===== config.mk =====
export PLATFORM = asap7
export DESIGN_NAME = board_renderer
export DESIGN_NICKNAME = d
export VERILOG_FILES = /design/src/rtl/board_render_pkg.sv /design/src/rtl/piece_sprite_rom.sv /design/src/rtl/board_renderer.sv
export SDC_FILE = /design/constraint.sdc
export NUM_CORES = 1
export LEC_CHECK = 0
export ABC_AREA = 1
export BUFFER_PORTS_ARGS = -buffer_cell BUFx2_ASAP7_75t_R
export CAP_MARGIN = 10
export CORE_MARGIN = 3
export CORE_UTILIZATION = 59
export CORNER = BC
export CTS_CLUSTER_SIZE = 28
export DETAILED_ROUTE_END_ITERATION = 8
export HOLD_SLACK_MARGIN = 10.0
export PLACE_DENSITY = 0.94
export SETUP_SLACK_MARGIN = 15.0
export SYNTH_ARGS = -nofsm -noshare
export SYNTH_HDL_FRONTEND = slang
export SYNTH_SLANG_ARGS = --single-unit
export TNS_END_PERCENT = 10

===== constraint.sdc =====
# times in ps, capacitances in fF
create_clock -name clk -period 770 [get_ports clk]
set_input_delay 154 -clock clk [delete_from_list [all_inputs] [get_ports clk]]
set_output_delay 154 -clock clk [all_outputs]
set_load 1 [all_outputs]

===== src/rtl/board_render_pkg.sv =====
// ============================================================================
// Module      : board_render_pkg
// Description : Shared constants, FSM state encoding and width helper for the
//               checkers-board renderer. Optional macro: WIN_BANNER_EN.
// Revision    : 1.0 - initial release
// ============================================================================
`default_nettype none

package board_render_pkg;

    localparam logic [2:0] CODE_EMPTY      = 3'b000;
    localparam logic [2:0] CODE_DARK_MAN   = 3'b001;
    localparam logic [2:0] CODE_LIGHT_MAN  = 3'b010;
    localparam logic [2:0] CODE_DARK_KING  = 3'b011;
    localparam logic [2:0] CODE_LIGHT_KING = 3'b100;

    localparam logic [2:0] CLR_P1    = 3'b000;
    localparam logic [2:0] CLR_SEL   = 3'b001;
    localparam logic [2:0] CLR_HL    = 3'b010;
    localparam logic [2:0] CLR_P2    = 3'b100;
    localparam logic [2:0] CLR_KING  = 3'b101;
    localparam logic [2:0] CLR_DARK  = 3'b110;
    localparam logic [2:0] CLR_LIGHT = 3'b111;

    typedef enum logic [2:0] {
        ST_IDLE   = 3'd0,
        ST_TILES  = 3'd1,
        ST_PIECES = 3'd2,
        ST_FINISH = 3'd3
`ifdef WIN_BANNER_EN
        , ST_BANNER = 3'd4
`endif
    } state_t;

    // Never returns less than 1 so a one-entry range still gets a real bit.
    function automatic int clog2(input int value);
        int w;
        w = 1;
        while ((1 << w) < value) w = w + 1;
        return w;
    endfunction

endpackage

`default_nettype wire


===== src/rtl/piece_sprite_rom.sv =====
// ============================================================================
// Module      : piece_sprite_rom
// Description : Combinational disc sprite: sprite row -> horizontal span
//               [lo,hi]; rows outside the disc return lo > hi.
// Revision    : 1.0 - initial release
// ============================================================================
`default_nettype none

module piece_sprite_rom
    import board_render_pkg::*;
#(
    parameter int CELL = 15
) (
    input  logic [clog2(CELL)-1:0] sr,
    output logic [clog2(CELL)-1:0] lo,
    output logic [clog2(CELL)-1:0] hi
);

    localparam int SW  = clog2(CELL);
    localparam int CTR = CELL / 2;
    localparam int RAD = CELL / 2 - 1;

    int dy;
    int rem;
    int half;

    // Half-width is the integer square root of RAD^2 - dy^2.
    always_comb begin
        dy = int'(sr) - CTR;
        if (dy < 0) dy = -dy;
        rem  = RAD * RAD - dy * dy;
        half = 0;
        for (int k = 0; k <= RAD; k++) begin
            if (k * k <= rem) half = k;
        end
        if (dy <= RAD) begin
            lo = SW'(CTR - half);
            hi = SW'(CTR + half);
        end else begin
            lo = SW'(1);
            hi = '0;
        end
    end

endmodule

`default_nettype wire


===== src/rtl/board_renderer.sv =====
// ============================================================================
// Module      : board_renderer
// Description : Streams a checkers board (tiles, overlays, sprite pieces) one
//               pixel per clock. Optional macro: WIN_BANNER_EN (win banner).
// Revision    : 1.0 - initial release
// ============================================================================
`default_nettype none

module board_renderer
    import board_render_pkg::*;
#(
    parameter int BOARD_N  = 8,
    parameter int CELL     = 15,
    parameter int ORIGIN_X = 20,
    parameter int ORIGIN_Y = 0,
    parameter int X_W      = 8,
    parameter int Y_W      = 7,
    parameter int CLR_W    = 3
) (
    input  logic                           clk,
    input  logic                           reset,
    input  logic                           redraw,
    input  logic [3*BOARD_N*BOARD_N-1:0]   board,
    input  logic [clog2(BOARD_N)-1:0]      sel_x,
    input  logic [clog2(BOARD_N)-1:0]      sel_y,
    input  logic [clog2(BOARD_N)-1:0]      hl_x,
    input  logic [clog2(BOARD_N)-1:0]      hl_y,
    input  logic                           hl_en,
`ifdef WIN_BANNER_EN
    input  logic                           win,
    input  logic                           p1_win,
`endif
    output logic [X_W-1:0]                 x,
    output logic [Y_W-1:0]                 y,
    output logic [CLR_W-1:0]               colour,
    output logic                           plot,
    output logic                           busy,
    output logic                           done
);

    localparam int CW    = clog2(BOARD_N);
    localparam int SW    = clog2(CELL);
    localparam int NCELL = BOARD_N * BOARD_N;
    localparam int IW    = clog2(NCELL);
    localparam int BW    = BOARD_N * CELL;
    localparam logic [CW-1:0] LAST_CELL = CW'(BOARD_N - 1);
    localparam logic [SW-1:0] LAST_SUB  = SW'(CELL - 1);
    localparam logic [SW-1:0] KING_ROW  = SW'(CELL / 2);

    state_t                     state, state_n;
    logic [CW-1:0]              col, col_n, row, row_n;
    logic [SW-1:0]              sx, sx_n, sy, sy_n;
    logic                       row_start, row_start_n;
    logic                       pending, pending_n;
    logic                       snap;
    logic [3*NCELL-1:0]         board_s;
    logic [CW-1:0]              sel_x_s, sel_y_s, hl_x_s, hl_y_s;
    logic                       hl_en_s;
    logic [X_W-1:0]             x_n;
    logic [Y_W-1:0]             y_n;
    logic [CLR_W-1:0]           colour_n;
    logic                       plot_n, busy_n, done_n;
    logic [2:0]                 cells [NCELL];
    logic [2:0]                 code;
    logic [2:0]                 tile_clr, piece_clr;
    logic                       is_piece;
    logic [SW-1:0]              span_lo, span_hi, eff_sc;
    logic                       adv_row, adv_cell;
    logic [31:0]                bx, by;
    state_t                     after_pieces;
`ifdef WIN_BANNER_EN
    localparam int BCW = clog2(4 * BW);
    localparam logic [BCW-1:0] BLAST = BCW'(4 * BW - 5);
    logic                       win_s, p1_win_s;
    logic [BCW-1:0]             bcnt, bcnt_n;
    logic [31:0]                k;
`endif

    for (genvar i = 0; i < NCELL; i++) begin : g_cells
        assign cells[i] = board_s[3*i +: 3];
    end

    piece_sprite_rom #(.CELL(CELL)) u_rom (
        .sr (sy),
        .lo (span_lo),
        .hi (span_hi)
    );

    // Overlay priority: highlight, then selected row/column, then checker base.
    always_comb begin
        code = cells[IW'(32'(row) * BOARD_N + 32'(col))];
        is_piece = (code == CODE_DARK_MAN) || (code == CODE_LIGHT_MAN) ||
                   (code == CODE_DARK_KING) || (code == CODE_LIGHT_KING);
        if (hl_en_s && col == hl_x_s && row == hl_y_s)  tile_clr = CLR_HL;
        else if (col == sel_x_s || row == sel_y_s)       tile_clr = CLR_SEL;
        else if (col[0] ^ row[0])                        tile_clr = CLR_DARK;
        else                                             tile_clr = CLR_LIGHT;
        if ((code == CODE_DARK_KING || code == CODE_LIGHT_KING) && sy > KING_ROW)
            piece_clr = CLR_KING;
        else if (code == CODE_LIGHT_MAN || code == CODE_LIGHT_KING)
            piece_clr = CLR_P2;
        else
            piece_clr = CLR_P1;
`ifdef WIN_BANNER_EN
        after_pieces = win_s ? ST_BANNER : ST_FINISH;
`else
        after_pieces = ST_FINISH;
`endif
    end

    always_comb begin
        state_n     = state;
        col_n       = col;
        row_n       = row;
        sx_n        = sx;
        sy_n        = sy;
        row_start_n = row_start;
        pending_n   = pending | (redraw && state != ST_IDLE);
        snap        = 1'b0;
        x_n         = x;
        y_n         = y;
        colour_n    = colour;
        plot_n      = 1'b0;
        busy_n      = busy;
        done_n      = 1'b0;
        bx          = '0;
        by          = '0;
        eff_sc      = row_start ? span_lo : sx;
        adv_row     = 1'b0;
        adv_cell    = 1'b0;
`ifdef WIN_BANNER_EN
        bcnt_n      = bcnt;
        k           = 32'(bcnt);
`endif
        case (state)
            ST_IDLE: begin
                if (redraw || pending) begin
                    snap      = 1'b1;
                    pending_n = 1'b0;
                    busy_n    = 1'b1;
                    col_n     = '0;
                    row_n     = '0;
                    sx_n      = '0;
                    sy_n      = '0;
                    state_n   = ST_TILES;
                end
            end
            ST_TILES: begin
                bx       = 32'(col) * CELL + 32'(sx);
                by       = 32'(row) * CELL + 32'(sy);
                plot_n   = 1'b1;
                colour_n = CLR_W'(tile_clr);
                if (sx == LAST_SUB) begin
                    sx_n = '0;
                    if (col == LAST_CELL) begin
                        col_n = '0;
                        if (sy == LAST_SUB) begin
                            sy_n = '0;
                            if (row == LAST_CELL) begin
                                row_n       = '0;
                                row_start_n = 1'b1;
                                state_n     = ST_PIECES;
                            end else begin
                                row_n = row + 1'b1;
                            end
                        end else begin
                            sy_n = sy + 1'b1;
                        end
                    end else begin
                        col_n = col + 1'b1;
                    end
                end else begin
                    sx_n = sx + 1'b1;
                end
            end
            ST_PIECES: begin
                bx = 32'(col) * CELL + 32'(eff_sc);
                by = 32'(row) * CELL + 32'(sy);
                if (!is_piece) begin
                    adv_cell = 1'b1;
                end else if (span_lo > span_hi) begin
                    adv_row = 1'b1;
                end else begin
                    plot_n      = 1'b1;
                    colour_n    = CLR_W'(piece_clr);
                    sx_n        = eff_sc + 1'b1;
                    row_start_n = 1'b0;
                    adv_row     = (eff_sc == span_hi);
                end
                if (adv_row) begin
                    if (sy == LAST_SUB) begin
                        adv_cell = 1'b1;
                    end else begin
                        sy_n        = sy + 1'b1;
                        row_start_n = 1'b1;
                    end
                end
                if (adv_cell) begin
                    sy_n        = '0;
                    row_start_n = 1'b1;
                    if (col == LAST_CELL) begin
                        col_n = '0;
                        if (row == LAST_CELL) begin
                            row_n   = '0;
                            state_n = after_pieces;
`ifdef WIN_BANNER_EN
                            bcnt_n  = '0;
`endif
                        end else begin
                            row_n = row + 1'b1;
                        end
                    end else begin
                        col_n = col + 1'b1;
                    end
                end
            end
`ifdef WIN_BANNER_EN
            ST_BANNER: begin
                // Clockwise walk: top edge, right edge, bottom edge, left edge.
                if (k < 32'(BW)) begin
                    bx = k;
                    by = '0;
                end else if (k < 32'(2 * BW - 1)) begin
                    bx = 32'(BW - 1);
                    by = k - 32'(BW - 1);
                end else if (k < 32'(3 * BW - 2)) begin
                    bx = 32'(3 * BW - 3) - k;
                    by = 32'(BW - 1);
                end else begin
                    bx = '0;
                    by = 32'(4 * BW - 4) - k;
                end
                plot_n   = 1'b1;
                colour_n = CLR_W'(p1_win_s ? CLR_P1 : CLR_P2);
                if (bcnt == BLAST) state_n = ST_FINISH;
                else               bcnt_n  = bcnt + 1'b1;
            end
`endif
            ST_FINISH: begin
                done_n  = 1'b1;
                busy_n  = 1'b0;
                state_n = ST_IDLE;
            end
            default: begin
                state_n = ST_IDLE;
                busy_n  = 1'b0;
            end
        endcase
        if (plot_n) begin
            x_n = X_W'(32'(ORIGIN_X) + bx);
            y_n = Y_W'(32'(ORIGIN_Y) + by);
        end
    end

    always_ff @(posedge clk or posedge reset) begin
        if (reset) begin
            state     <= ST_IDLE;
            col       <= '0;
            row       <= '0;
            sx        <= '0;
            sy        <= '0;
            row_start <= 1'b0;
            pending   <= 1'b0;
            board_s   <= '0;
            sel_x_s   <= '0;
            sel_y_s   <= '0;
            hl_x_s    <= '0;
            hl_y_s    <= '0;
            hl_en_s   <= 1'b0;
            x         <= '0;
            y         <= '0;
            colour    <= '0;
            plot      <= 1'b0;
            busy      <= 1'b0;
            done      <= 1'b0;
`ifdef WIN_BANNER_EN
            win_s     <= 1'b0;
            p1_win_s  <= 1'b0;
            bcnt      <= '0;
`endif
        end else begin
            state     <= state_n;
            col       <= col_n;
            row       <= row_n;
            sx        <= sx_n;
            sy        <= sy_n;
            row_start <= row_start_n;
            pending   <= pending_n;
            x         <= x_n;
            y         <= y_n;
            colour    <= colour_n;
            plot      <= plot_n;
            busy      <= busy_n;
            done      <= done_n;
            if (snap) begin
                board_s <= board;
                sel_x_s <= sel_x;
                sel_y_s <= sel_y;
                hl_x_s  <= hl_x;
                hl_y_s  <= hl_y;
                hl_en_s <= hl_en;
`ifdef WIN_BANNER_EN
                win_s    <= win;
                p1_win_s <= p1_win;
`endif
            end
`ifdef WIN_BANNER_EN
            bcnt <= bcnt_n;
`endif
        end
    end

endmodule

`default_nettype wire


==> impl_summary.txt, run 1 <==
----------------------------------------------------
[Setup path]
  Required time of the critical path ... 831 ps
  Capture point of the worst reg-to-reg path ... x[7]
  Critical Path, Cell by Cell ... INVx2, NOR2x1, BUFx3, AO22x1, OA21x2, OAI21x1, AOI21x1, OAI21x1, NAND2x1, OAI21x1, INVx2, OAI21x1, OAI21x1, BUFx3, INVx1, NAND2x1, OAI21x1
  Critical path type ... reg2reg
  R2r worst-path depth ... 17
  Largest driver fanout on the critical path ... 27
  CP endpoint kind ... register
  CP startpoint kind ... register
  Startpoint of the most critical register-to-register path ... col[0]
  Highest-delay cell along the critical path ... DFFASRHQNx1
  Worst R2R Setup Slack ... 203 ps
  Worst EP arrival ... 628 ps
  Worst path most repeated cell ... OAI21x1
  Peak per-stage delay on the critical path ... 87 ps

[Hold path]
  Worst Hold Endpoint ... colour[0]
  WHS Path Cells ... 1
  Hold WC Path Type ... reg2reg
  Worst Min Path Start ... colour[0]

[Clocking]
  Post-CTS Setup Bufs ... 0
  Number of sinks handled by clock tree synthesis ... 244
  Clock insertion delay at the later pin of the skew report ... ~77 ps
  H-tree depth reported by CTS ... 1
  Clock transition time at the flip-flop clock pins of the worst setup and hold paths ... 13 ps
  Number of buffers on the longest clock path ... 3
  Post_cts resized ... 0
  TritonCTS clock tree ... done
  Hold buffer count at cts ... 0
  Cell chosen for the clock root ... BUFx4
  Number of buffers inserted during clock tree synthesis ... 28

[Placement]
  Placed insts ... 2035
  Port-buffer cells ... 228
  Dpl ws ... ~220 ps
  Post-detailed-placement cell area ... 231 um^2
  Half-perimeter wire length of the detailed placement result ... 4.05 mm
  Final RePlAce weighted congestion ... around 0.59

[Flow run]
  Total of max-cap violations ... 0

[Drt]
  Routed wire length ... approximately 5.3 mm
  Detailed-router iteration count before antenna repair ... 4
  Via total after detailed routing ... 15500
  DRC violation count after routing ... 0
  Post-DR vias/cell ... 7.43
  Antenna viol nets, final ... 0
  Number of DRC markers in iteration 0 ... 509
  Routed len/inst ... about 2.6 um

[Finish]
  Summed area of non-filler cells in the final layout ... roughly 240 um^2
  Relative area change from synthesis to final layout ... 15.7%
  Share of the core filled with cells ... 0.698
  Diodes inserted ... 0
  # nets final ... 2142
  Count of placed standard cells in the final layout, fillers left out ... roughly 2100
  Fraction of final layout cells sized beyond drive strength 1 ... 0.203

[Floorplan]
  Starting Density ... 0.603
  Core outline area ... approximately 340 um^2
  Vertical die dimension ... 24.7 um
  Number of top-level design ports ... 229
  Width of the chip ... 24.7 um
  Site Rows ... 68
  Area enclosed by the die boundary ... ~610 um^2

[STA]
  Slew HR ... 0.0318
  Post-layout worst setup margin ... 203 ps
  Shortest period the worst path allows ... 567 ps
  Final worst-path cycle share ... 0.736
  Worst-margin pin slew ... just over 300 ps
  Setup violations, final ... 0
  Accumulated negative setup slack ... 0 ps
  Unrepaired setup endpoints after global routing ... false
  Number of failing hold endpoints at the final stage ... 0
  Number of max-slew violations in the final report ... 0
  Final setup skew ... 6.80 ps
  FMAX ... roughly 1.8 GHz

[Synth]
  Synth top area cells ... DFFASRHQNx1, AO21x1, AND3x1, NOR2x1, INVx1
  Syn Std Cell Area ... 206 um^2
  Flops & latches, synth ... 244
  Avg Synthesized Cell Area ... 0.136 um^2
  Number of warnings reported in the yosys synthesis log ... 1
  Largest area contributor in the netlist ... DFFASRHQNx1
  Number of distinct library cells after synthesis ... 39
  Sequential cell area fraction in the yosys report ... 0.448
  Area fraction of the dominant cell type after synthesis ... 0.448
  Number of instances in the synthesized netlist ... around 1500

[Run status]
  Result of the run ... finished, final reports clean

[Global route]
  GR M2 Demand/Resource ... 0.189
  Most used routing layer ... M3
  Fraction of M4 tracks used by global routing ... 0.0429
  GR Util All Layers ... 0.101
  Total gr overflow ... 0
  Pin count of the biggest net entering global routing ... ~140
  First-pass GRT wire length ... 7.95 mm
  Vias in the first global route ... 14300
  Grt M3 use ... 0.205

[Pwr]
  Switching power as a share of total power ... 0.265
  Proportion of power drawn by the clock network ... 0.447
  Switching power total ... 242 uW
  Reported leakage power ... 0.117 uW
  Proportion of power drawn by combinational gates ... 0.114
  Power density normalized to cell area ... 3820 nW/um^2
  Worst IR Drop VDD ... between 1 and 1.5 mV
  Internal cell power ... 670 uW
  Sequential share of power ... 0.439

----------------------------------------------------
==> cells in the mapped netlist, drive strengths merged <==
cell type / number
NOR3: 2
AND2: 21
AO32: 3
NOR2: 138
NAND3: 10
BUF: 102
OR4: 1
AO221: 3
OA21: 33
AO21: 253
AOI21: 53
OAI22: 23
XNOR2: 10
OA211: 2
AOI22: 43
AO22: 19
TIEHI: 1
OR2: 2
INV: 227
OR3: 1
DFFASRHQN: 244
FA: 4
NAND2: 84
AOI211: 1
OAI21: 55
XOR2: 21
OA22: 4
AND5: 3
AND3: 155
AND4: 2
==> worst max path at each step <==
stage / start / to / slack [ps] / depth (start not counted)
2_1_floorplan: reset / board_s[0] / 152 / 1
3_3_place_gp: col[0] / x[7] / 230 / 17
3_5_place_dp: col[0] / x[5] / 220 / 17
4_1_cts: col[0] / x[5] / 218 / 17
5_1_grt: col[0] / x[5] / 190 / 16
6_report: col[0] / x[7] / 203 / 17
==> logic make-up (layout without fill, tap and decap cells) <==
logic type,after synthesis,in the layout,synth area share
xor+xnor,31,31,0.0241
flops,244,244,0.448
simple gates,419,419,0.184
other cells,1,244,0.000212
buf+inv,329,517,0.0872
compound gates,492,492,0.252
fa+ha+maj,4,4,0.00396
==> cell type report <==
type | instances | area [um^2]
Clock buffer | 48 | 7.17
Clock inverter | 3 | 0.248
Fill cell | 1596 | 103
Inverter | 227 | 10.1
Multi-Input combinational cell | 946 | 95.8
Sequential cell | 244 | 92.5
Tap cell | 136 | 3.97
Tie cell | 244 | 10.7
Timing Repair Buffer | 239 | 18.2
==> cells in the final DEF (no fill, tap or decap), types with 3 or more instances in the layout <==
cell         count
AND2x2          19
AND3x1         155
AND5x1           3
AO21x1         253
AO221x1          3
AO22x1          19
AO32x1           3
AOI21x1         53
AOI22x1         43
BUFx2          239
BUFx3            7
BUFx4            3
BUFx8           32
DFFASRHQNx1    244
FAx1             4
INVx1          217
INVx2            6
INVx3            4
INVx4            3
NAND2x1         82
NAND3x1         10
NOR2x1         136
OA21x2          33
OA22x2           4
OAI21x1         55
OAI22x1         23
TIEHIx1        244
XNOR2x2         10
XOR2x2          21
==> layer usage <==
metal / vias up / routed length (um)
M1: 5596 / -
M2: 8153 / 1380
M3: 1469 / 2560
M4: 291 / 843
M5: 6 / 551
M6: 0 / 0
M7: - / 0
==> power by group through the flow <==
stage	Combinational [uW]	Clock (uW)	Sequential [uW]
floorplan	69.3	0	413
global placement	99.9	0	407
detailed placement	101	0	408
CTS	102	407	400
global route	109	423	400
finish	104	408	400
==> metrics by stage <==
step	hold WS [ps]	power, uW
floorplan	36.9	482
global placement	38.4	507
detailed placement	38.7	509
CTS	38.9	909
global route	40.0	932
finish	39.3	911
==> critical path, delay by kind of cell (launching register included) <==
| kind | cells | cell delay (ps) |
|---|---|---|
| buffers and inverters | 5 | 161 |
| flip-flops | 1 | 87 |
| AND/OR/NAND/NOR | 3 | 95 |
| AO/OA/AOI/OAI | 9 | 178 |
==> registers in the layout, indices dropped and copies added (netlist names) <==
signal / flops
row: 3
plot: 1
col: 3
y: 7
x: 8
sy: 4
busy: 1
pending: 1
sx: 4
hl_y_s: 3
hl_x_s: 3
sel_x_s: 3
state: 2
board_s: 192
done: 1
row_start: 1
hl_en_s: 1
sel_y_s: 3
colour: 3
Note: power is estimated with default switching activity, not from simulation.
==> run 2, diff against run 1 <==
--- a/config.mk
+++ b/config.mk
@@ -5,16 +5,16 @@
 export SDC_FILE = /design/constraint.sdc
 export NUM_CORES = 1
 export LEC_CHECK = 0
-export ABC_AREA = 1
+export ABC_AREA = 0
 export BUFFER_PORTS_ARGS = -buffer_cell BUFx2_ASAP7_75t_R
 export CAP_MARGIN = 10
 export CORE_MARGIN = 3
-export CORE_UTILIZATION = 59
+export CORE_UTILIZATION = 53
 export CORNER = BC
 export CTS_CLUSTER_SIZE = 28
 export DETAILED_ROUTE_END_ITERATION = 8
 export HOLD_SLACK_MARGIN = 10.0
-export PLACE_DENSITY = 0.94
+export PLACE_DENSITY = 0.9
 export SETUP_SLACK_MARGIN = 15.0
 export SYNTH_ARGS = -nofsm -noshare
 export SYNTH_HDL_FRONTEND = slang
==> constraint.sdc (replaced) <==
# times in ps, capacitances in fF
create_clock -name clk -period 510 [get_ports clk]
set_input_delay 102 -clock clk [delete_from_list [all_inputs] [get_ports clk]]
set_output_delay 102 -clock clk [all_outputs]
set_load 1 [all_outputs]
==> impl_summary.txt, run 2 <==
----------------------------------------------------
[Pwr]
  Power density normalized to cell area ... 5450 nW/um^2 (+43%)
  Internal cell power ... 988 uW (+48%)
  Total chip power ... 1290 uW (+41%)
  Proportion of power drawn by combinational gates ... 0.054 (-0.060)
  Worst IR Drop VDD ... 2.49 mV (+85%)
  Sequential share of power ... 0.467 (+0.028)
  Switching power as a share of total power ... 0.231 (-0.0341)
  Switching power total ... 297 uW (+23%)
  Proportion of power drawn by the clock network ... 0.479 (+0.032)
  Reported leakage power ... 0.152 uW (+29%)

[STA]
  Shortest period the worst path allows ... 466 ps (-101 ps)
  Number of max-slew violations in the final report ... 0 (unchanged)
  Hold Slack ... 32.1 ps (-7.14 ps)
  Worst-margin pin slew ... 246 ps (-63.6 ps)
  Final setup skew ... 8.19 ps (+1.39 ps)
  Unrepaired setup endpoints after global routing ... false
  Number of failing hold endpoints at the final stage ... 0 (unchanged)
  Accumulated negative setup slack ... 0 ps (unchanged)
  Setup violations, final ... 0 (unchanged)
  Post-layout worst setup margin ... 44.3 ps (-159 ps)
  FMAX ... 2.15 GHz (+22%)
  Final worst-path cycle share ... 0.913 (+0.177)
  Slew HR ... 0.231 (+0.199)

[Clocking]
  Clock insertion delay at the later pin of the skew report ... 79 ps (+2 ps)
  Number of buffers on the longest clock path ... 3 (unchanged)
  Post-CTS Setup Bufs ... 0 (unchanged)
  TritonCTS clock tree ... done
  Cell chosen for the clock root ... BUFx4
  Clock transition time at the flip-flop clock pins of the worst setup and hold paths ... 12 ps (about the same)
  Post_cts resized ... 0 (unchanged)
  Hold buffer count at cts ... 0 (unchanged)
  H-tree depth reported by CTS ... 1 (unchanged)
  Number of buffers inserted during clock tree synthesis ... 28 (unchanged)
  Number of sinks handled by clock tree synthesis ... 244 (unchanged)

[Synth]
  Number of warnings reported in the yosys synthesis log ... 1 (unchanged)
  Largest area contributor in the netlist ... DFFASRHQNx1
  Synth top area cells ... DFFASRHQNx1, OA21x2, NAND2x1, BUFx2, OA211x2
  Async set-reset flop share out of synthesis ... 1.00 (unchanged)
  Dominant synthesized flop cell ... DFFASRHQNx1
  Number of instances in the synthesized netlist ... 1405 (-7.6%)
  Sequential cell area fraction in the yosys report ... 0.458 (+0.00982)
  Flops & latches, synth ... 244 (unchanged)
  Syn Std Cell Area ... 202 um^2 (-2.1%)
  Commonest cells in the synthesized netlist ... NAND2x1, DFFASRHQNx1, OA21x2
  Top-count cell post-synth ... NAND2x1
  Area fraction of the dominant cell type after synthesis ... 0.458 (+0.00982)
  Avg Synthesized Cell Area ... 0.144 um^2 (+5.9%)
  Number of distinct library cells after synthesis ... 46 (+18%)

[Floorplan]
  Area enclosed by the die boundary ... 651 um^2 (+6.7%)
  Core outline area ... 373 um^2 (+9.0%)
  Site Rows ... 71 (+4.4%)
  Width of the chip ... 25.5 um (+3.3%)
  Starting Density ... 0.542 (-0.0614)
  Number of top-level design ports ... 229 (unchanged)
  Vertical die dimension ... 25.5 um (+3.3%)

[Drt]
  Number of DRC markers in iteration 0 ... 582 (+14%)
  Post-DR vias/cell ... 7.50 (+0.90%)
  Antenna viol nets, final ... 0 (unchanged)
  DRC violation count after routing ... 0 (unchanged)
  Via total after detailed routing ... 14900 (-4.1%)
  Routed wire length ... 5.20 mm (-2.6%)
  Detailed-router iteration count before antenna repair ... 4 (unchanged)
  Routed len/inst ... 2.62 um (+2.6%)

[Finish]
  Registers with the most flip-flops ... board_s x192, x x8, y x7
  Leading cell type in the layout, fill and taps excluded ... NAND2x1
  Relative area change from synthesis to final layout ... 16.8%
  # nets final ... 2034 (-5.0%)
  Summed area of non-filler cells in the final layout ... 236 um^2 (-1.2%)
  Diodes inserted ... 0 (unchanged)
  Largest register FFs ... 192 (unchanged)
  Highest-count cells in the layout ignoring fill and taps ... NAND2x1, DFFASRHQNx1, TIEHIx1, BUFx2, OA21x2
  Largest register by flop count ... board_s
  Fraction of final layout cells sized beyond drive strength 1 ... 0.379 (+0.176)

[Setup path]
  CP startpoint kind ... register
  Peak per-stage delay on the critical path ... 57 ps (-31 ps)
  Worst R2R Setup Slack ... 44 ps (-159 ps)
  Largest driver fanout on the critical path ... 60 (+120%)
  Capture point of the worst reg-to-reg path ... y[0]
  Critical Path, Cell by Cell ... BUFx6f, OA211x2, OR4x1, AO33x2, OR4x1, AO22x2, XNOR2x1, AOI21x1, INVx2, OA211x2, AO21x1
  Worst EP arrival ... 539 ps (-88 ps)
  Highest-delay cell along the critical path ... DFFASRHQNx1
  Dominant delay contributor by cell family on the critical path ... compound AO/OA/AOI/OAI gates
  CP endpoint kind ... register
  Startpoint of the most critical register-to-register path ... col[1]
  Critical path type ... reg2reg
  Buf+Inv Stages, Crit Path ... 2 (-3)
  Required time of the critical path ... 584 ps (-247 ps)
  R2r worst-path depth ... 11 (-6)

[Placement]
  Port-buffer cells ... 228 (unchanged)
  Half-perimeter wire length of the detailed placement result ... 3.95 mm (-2.5%)
  Post-detailed-placement cell area ... 228 um^2 (-1.1%)
  Final RePlAce weighted congestion ... 0.600 (+1.4%)
  Dpl ws ... 56.3 ps (-164 ps)

[Global route]
  Pin count of the biggest net entering global routing ... 111 (-21%)
  Vias in the first global route ... 13400 (-6.6%)
  Total gr overflow ... 0 (unchanged)
  First-pass GRT wire length ... 7.70 mm (-3.1%)
  GR Util All Layers ... 0.0927 (-0.00874)

[Hold path]
  Hold WC Path Type ... in2async

[Flow run]
  Total of max-cap violations ... 0 (unchanged)

[Run status]
  Result of the run ... finished, final reports clean

----------------------------------------------------
==> run 2: cell types whose count changed after synthesis, sizes merged, moves of 18 or more <==
cell,delta
NAND2,+185
OR4,+31
AO21,-195
INV,-107
AOI22,-39
OA21,+201
OAI21,-30
OA211,+48
NOR2,-100
AOI21,-41
AND3,-120
AND2,+22
OAI22,-18
==> run 2: worst max-delay path by stage <==
stage | cells after the start | endpoint | startpoint
finish | 11 | y[0] | col[1]
global route | 12 | y[0] | col[1]
CTS | 12 | y[0] | col[1]
detailed placement | 12 | y[0] | col[1]
global placement | 12 | y[0] | col[1]
floorplan | 14 | y[5] | row[1]
==> run 2: cell type report <==
type | instances | area, um^2
Clock buffer | 48 | 7.32
Fill cell | 1746 | 137
Timing Repair Buffer | 244 | 19.2
Multi-Input combinational cell | 940 | 96.4
Inverter | 120 | 5.37
Sequential cell | 244 | 92.5
Clock inverter | 1 | 0.0729
Tie cell | 244 | 10.7
Tap cell | 142 | 4.14
==> run 2: worst register-to-register path, delay by kind of cell, from the launching register on <==
family	cells	stage delay [ps]
buffers and inverters	2	72
DFF	1	57
and+or+nand+nor	2	57
xor gates and xnor gates	1	25
AOI/OAI and AO/OA	6	251
==> run 2: per-layer routing <==
metal / track usage / routed length (um) / part of all wire
M7: 0 / 0 / 0
M6: 0 / 0 / 0
M5: 0.0457 / 425 / 0.082
M4: 0.0438 / 924 / 0.18
M3: 0.171 / 2320 / 0.45
M2: 0.198 / 1520 / 0.29
==> run 2: logic make-up (layout without fill, tap and decap cells) <==
group | count (synthesis) | in the layout | synth area share
flip-flops | 244 | 244 | 0.458
adder cells (fa/ha/maj) | 6 | 6 | 0.00535
other | 1 | 244 | 0.000217
AND/OR/NAND/NOR | 462 | 462 | 0.206
XOR/XNOR | 35 | 35 | 0.0279
AO/OA/AOI/OAI | 437 | 437 | 0.238
buffers and inverters | 220 | 413 | 0.0644
==> run 2: metrics by stage <==
step | utilization | cells
after floorplan | - | 1648
after global placement | 0.613 | 1934
after detailed placement | 0.613 | 1934
after CTS | 0.633 | 1983
after global routing | 0.633 | 1983
final | 0.633 | 1983
==> run 2: power groups by stage <==
| stage | registers [uW] | logic, uW | clock network, uW |
|---|---|---|---|
| after floorplan | 623 | 28.2 | 0 |
| after global placement | 614 | 68.3 | 0 |
| after detailed placement | 614 | 68.8 | 0 |
| after CTS | 600 | 68.9 | 617 |
| after global routing | 600 | 74.3 | 641 |
| final | 600 | 69.9 | 615 |
==> run 3, diff against run 2 <==
--- a/config.mk
+++ b/config.mk
@@ -5,7 +5,7 @@
 export SDC_FILE = /design/constraint.sdc
 export NUM_CORES = 1
 export LEC_CHECK = 0
-export ABC_AREA = 0
+export ABC_AREA = 1
 export BUFFER_PORTS_ARGS = -buffer_cell BUFx2_ASAP7_75t_R
 export CAP_MARGIN = 10
 export CORE_MARGIN = 3
==> impl_summary.txt, run 3 (same netlist as run 1, synthesis figures left out) <==
----------------------------------------------------
[Finish]
  Fraction of final layout cells sized beyond drive strength 1 ... 0.206 (-0.173)
  Diodes inserted ... 0 (unchanged)
  Relative area change from synthesis to final layout ... 16.4%
  # nets final ... 2151 (+5.8%)
  Largest register by flop count ... board_s
  Largest register FFs ... 192 (unchanged)
  FILL cells ... 1785 (+2.2%)
  Registers with the most flip-flops ... board_s x192, x x8, y x7
  Leading cell type in the layout, fill and taps excluded ... AO21x1
  Summed area of non-filler cells in the final layout ... 240 um^2 (+1.8%)
  Highest-count cells in the layout ignoring fill and taps ... AO21x1, DFFASRHQNx1, TIEHIx1, BUFx2, INVx1

[Setup path]
  R2r worst-path depth ... 16 (+5)
  Critical Path, Cell by Cell ... NOR2x2, INVx2, OA22x2, NAND2x1, OAI21x1, NOR2x1, NOR2x1, NAND3x1, NAND2x2, NOR3x1, OAI21x1, OAI21x1, BUFx3, INVx1, NAND2x1, OAI21x1
  Critical path type ... reg2reg
  CP endpoint kind ... register
  Capture point of the critical path ... x[5]
  Largest driver fanout on the critical path ... 22 (-63%)
  Worst EP arrival ... 526 ps (-13 ps)
  Highest-delay cell along the critical path ... DFFASRHQNx1
  Capture point of the worst reg-to-reg path ... x[5]
  Peak per-stage delay on the critical path ... 89 ps (+32 ps)
  Startpoint of the most critical register-to-register path ... col[0]
  Required time of the critical path ... 571 ps (-12 ps)
  CP startpoint kind ... register
  Worst path most repeated cell ... OAI21x1
  Critical path startpoint ... col[0]
  Worst R2R Setup Slack ... 45 ps (about the same)

[STA]
  Unrepaired setup endpoints after global routing ... false
  Number of max-slew violations in the final report ... 0 (unchanged)
  Post-layout worst setup margin ... 45.4 ps (+1.01 ps)
  Slew HR ... 0.123 (-0.108)
  Accumulated negative setup slack ... 0 ps (unchanged)
  Setup violations, final ... 0 (unchanged)
  Worst-margin pin slew ... 281 ps (+34.5 ps)
  Final setup skew ... 7.69 ps (-0.504 ps)
  FMAX ... 2.15 GHz (+0.22%)
  Number of failing hold endpoints at the final stage ... 0 (unchanged)
  Final worst-path cycle share ... 0.911 (-0.00197)
  Shortest period the worst path allows ... 465 ps (-1.01 ps)

[Floorplan]
  Starting Density ... 0.540 (-0.00183)
  Number of top-level design ports ... 229 (unchanged)
  Vertical die dimension ... 25.7 um (+0.83%)
  Site Rows ... 72 (+1.4%)
  Core outline area ... 382 um^2 (+2.5%)
  Width of the chip ... 25.7 um (+0.83%)
  Area enclosed by the die boundary ... 662 um^2 (+1.7%)

[Drt]
  Routed wire length ... 5.46 mm (+5.0%)
  Post-DR vias/cell ... 7.44 (-0.80%)
  Antenna viol nets, final ... 0 (unchanged)
  Number of DRC markers in iteration 0 ... 492 (-15%)
  DRC violation count after routing ... 0 (unchanged)
  Via total after detailed routing ... 15600 (+5.1%)
  Routed len/inst ... 2.60 um (-0.94%)
  Detailed-router iteration count before antenna repair ... 5 (+1)

[Clocking]
  Number of sinks handled by clock tree synthesis ... 244 (unchanged)
  Clock transition time at the flip-flop clock pins of the worst setup and hold paths ... 13 ps (about the same)
  Number of buffers inserted during clock tree synthesis ... 28 (unchanged)
  H-tree depth reported by CTS ... 1 (unchanged)
  TritonCTS clock tree ... done
  Number of buffers on the longest clock path ... 3 (unchanged)
  Cell chosen for the clock root ... BUFx4
  Post_cts resized ... 0 (unchanged)
  Hold buffer count at cts ... 0 (unchanged)
  Clock insertion delay at the later pin of the skew report ... 77 ps (-2 ps)
  Post-CTS Setup Bufs ... 0 (unchanged)

[Global route]
  GR Util All Layers ... 0.0941 (+0.00146)
  Pin count of the biggest net entering global routing ... 143 (+29%)
  Vias in the first global route ... 13900 (+4.1%)
  Total gr overflow ... 0 (unchanged)
  First-pass GRT wire length ... 7.97 mm (+3.5%)

[Placement]
  Port-buffer cells ... 228 (unchanged)
  Post-detailed-placement cell area ... 232 um^2 (+1.6%)
  Final RePlAce weighted congestion ... 0.611 (+1.9%)
  Dpl ws ... 56.1 ps (-0.180 ps)
  Half-perimeter wire length of the detailed placement result ... 4.17 mm (+5.5%)

[Flow run]
  Total of max-cap violations ... 0 (unchanged)

[Run status]
  Result of the run ... finished, final reports clean

[Pwr]
  Switching power total ... 363 uW (+22%)
  Internal cell power ... 1060 uW (+6.8%)
  Switching power as a share of total power ... 0.256 (+0.0246)
  Sequential share of power ... 0.426 (-0.041)
  Total chip power ... 1420 uW (+10%)
  Reported leakage power ... 0.119 uW (-22%)
  Proportion of power drawn by the clock network ... 0.464 (-0.015)
  Proportion of power drawn by combinational gates ... 0.111 (+0.057)
  Worst IR Drop VDD ... 3.24 mV (+30%)
  Power density normalized to cell area ... 5910 nW/um^2 (+8.4%)

[Hold path]
  Hold WC Path Type ... in2reg

----------------------------------------------------
run 3: cell types whose count changed in the layout (fill, tap and decap cells not counted), moves of 41 or more:
cell     before  now
NOR2x1       38  136
NAND2x1     268   82
AOI21x1      12   53
OA21x2      234   33
INVx1       116  217
AND3x1       35  155
OA211x2      50    2
AO21x1       58  253
run 3: final cells by class:
| cell class | instances | area, um^2 | share of cell area |
|---|---|---|---|
| Clock buffer | 48 | 7.87 | 0.0328 |
| Clock inverter | 1 | 0.0875 | 0.000364 |
| Inverter | 227 | 10.2 | 0.0424 |
| Multi-Input combinational cell | 946 | 95.8 | 0.399 |
| Sequential cell | 244 | 92.5 | 0.385 |
| Tap cell | 144 | 4.20 | 0.0175 |
| Tie cell | 244 | 10.7 | 0.0445 |
| Timing Repair Buffer | 248 | 18.7 | 0.0780 |
run 3: power groups by stage:
stage,Sequential (uW),Clock [uW],Combinational (uW)
2_1_floorplan,617,0,105
3_3_place_gp,614,0,152
3_5_place_dp,615,0,154
4_1_cts,604,657,155
5_1_grt,604,683,164
6_report,604,658,157
run 3: per-layer routing:
metal	wire [um]	vias to the layer above	global-route usage	share of wire
M5	516	8	0.0541	0.095
M1	-	5612	-	-
M2	1490	8312	0.185	0.27
M6	3	0	0	0.00055
M4	937	271	0.0461	0.17
M7	0	-	0	0
M3	2510	1438	0.180	0.46
run 3: worst max-delay path, delay by kind of cell, from the launching register on:
kind / cells / cell delay [ps]
and+or+nand+nor: 8 / 147
DFF: 1 / 89
buffers and inverters: 3 / 114
AOI/OAI and AO/OA: 5 / 86
run 3: per-stage QoR:
step | instances | hold slack, ps | util
final | 2102 | 37.9 | 0.628
after global routing | 2102 | 33.0 | 0.628
after floorplan | 1763 | 36.9 | -
after detailed placement | 2053 | 38.5 | 0.607
after global placement | 2053 | 38.3 | 0.607
after CTS | 2102 | 35.7 | 0.628
run 3: worst min path at each step:
| stage | depth (start not counted) | end | from | slack [ps] |
|---|---|---|---|---|
| finish | 2 | board_s[77] | board[77] | 38 |
| global route | 2 | hl_x_s[2] | hl_x[2] | 33 |
| CTS | 2 | hl_x_s[2] | hl_x[2] | 36 |
| detailed placement | 1 | colour[0] | colour[0] | 38 |
| global placement | 1 | colour[0] | colour[0] | 38 |
| floorplan | 1 | colour[0] | colour[0] | 37 |
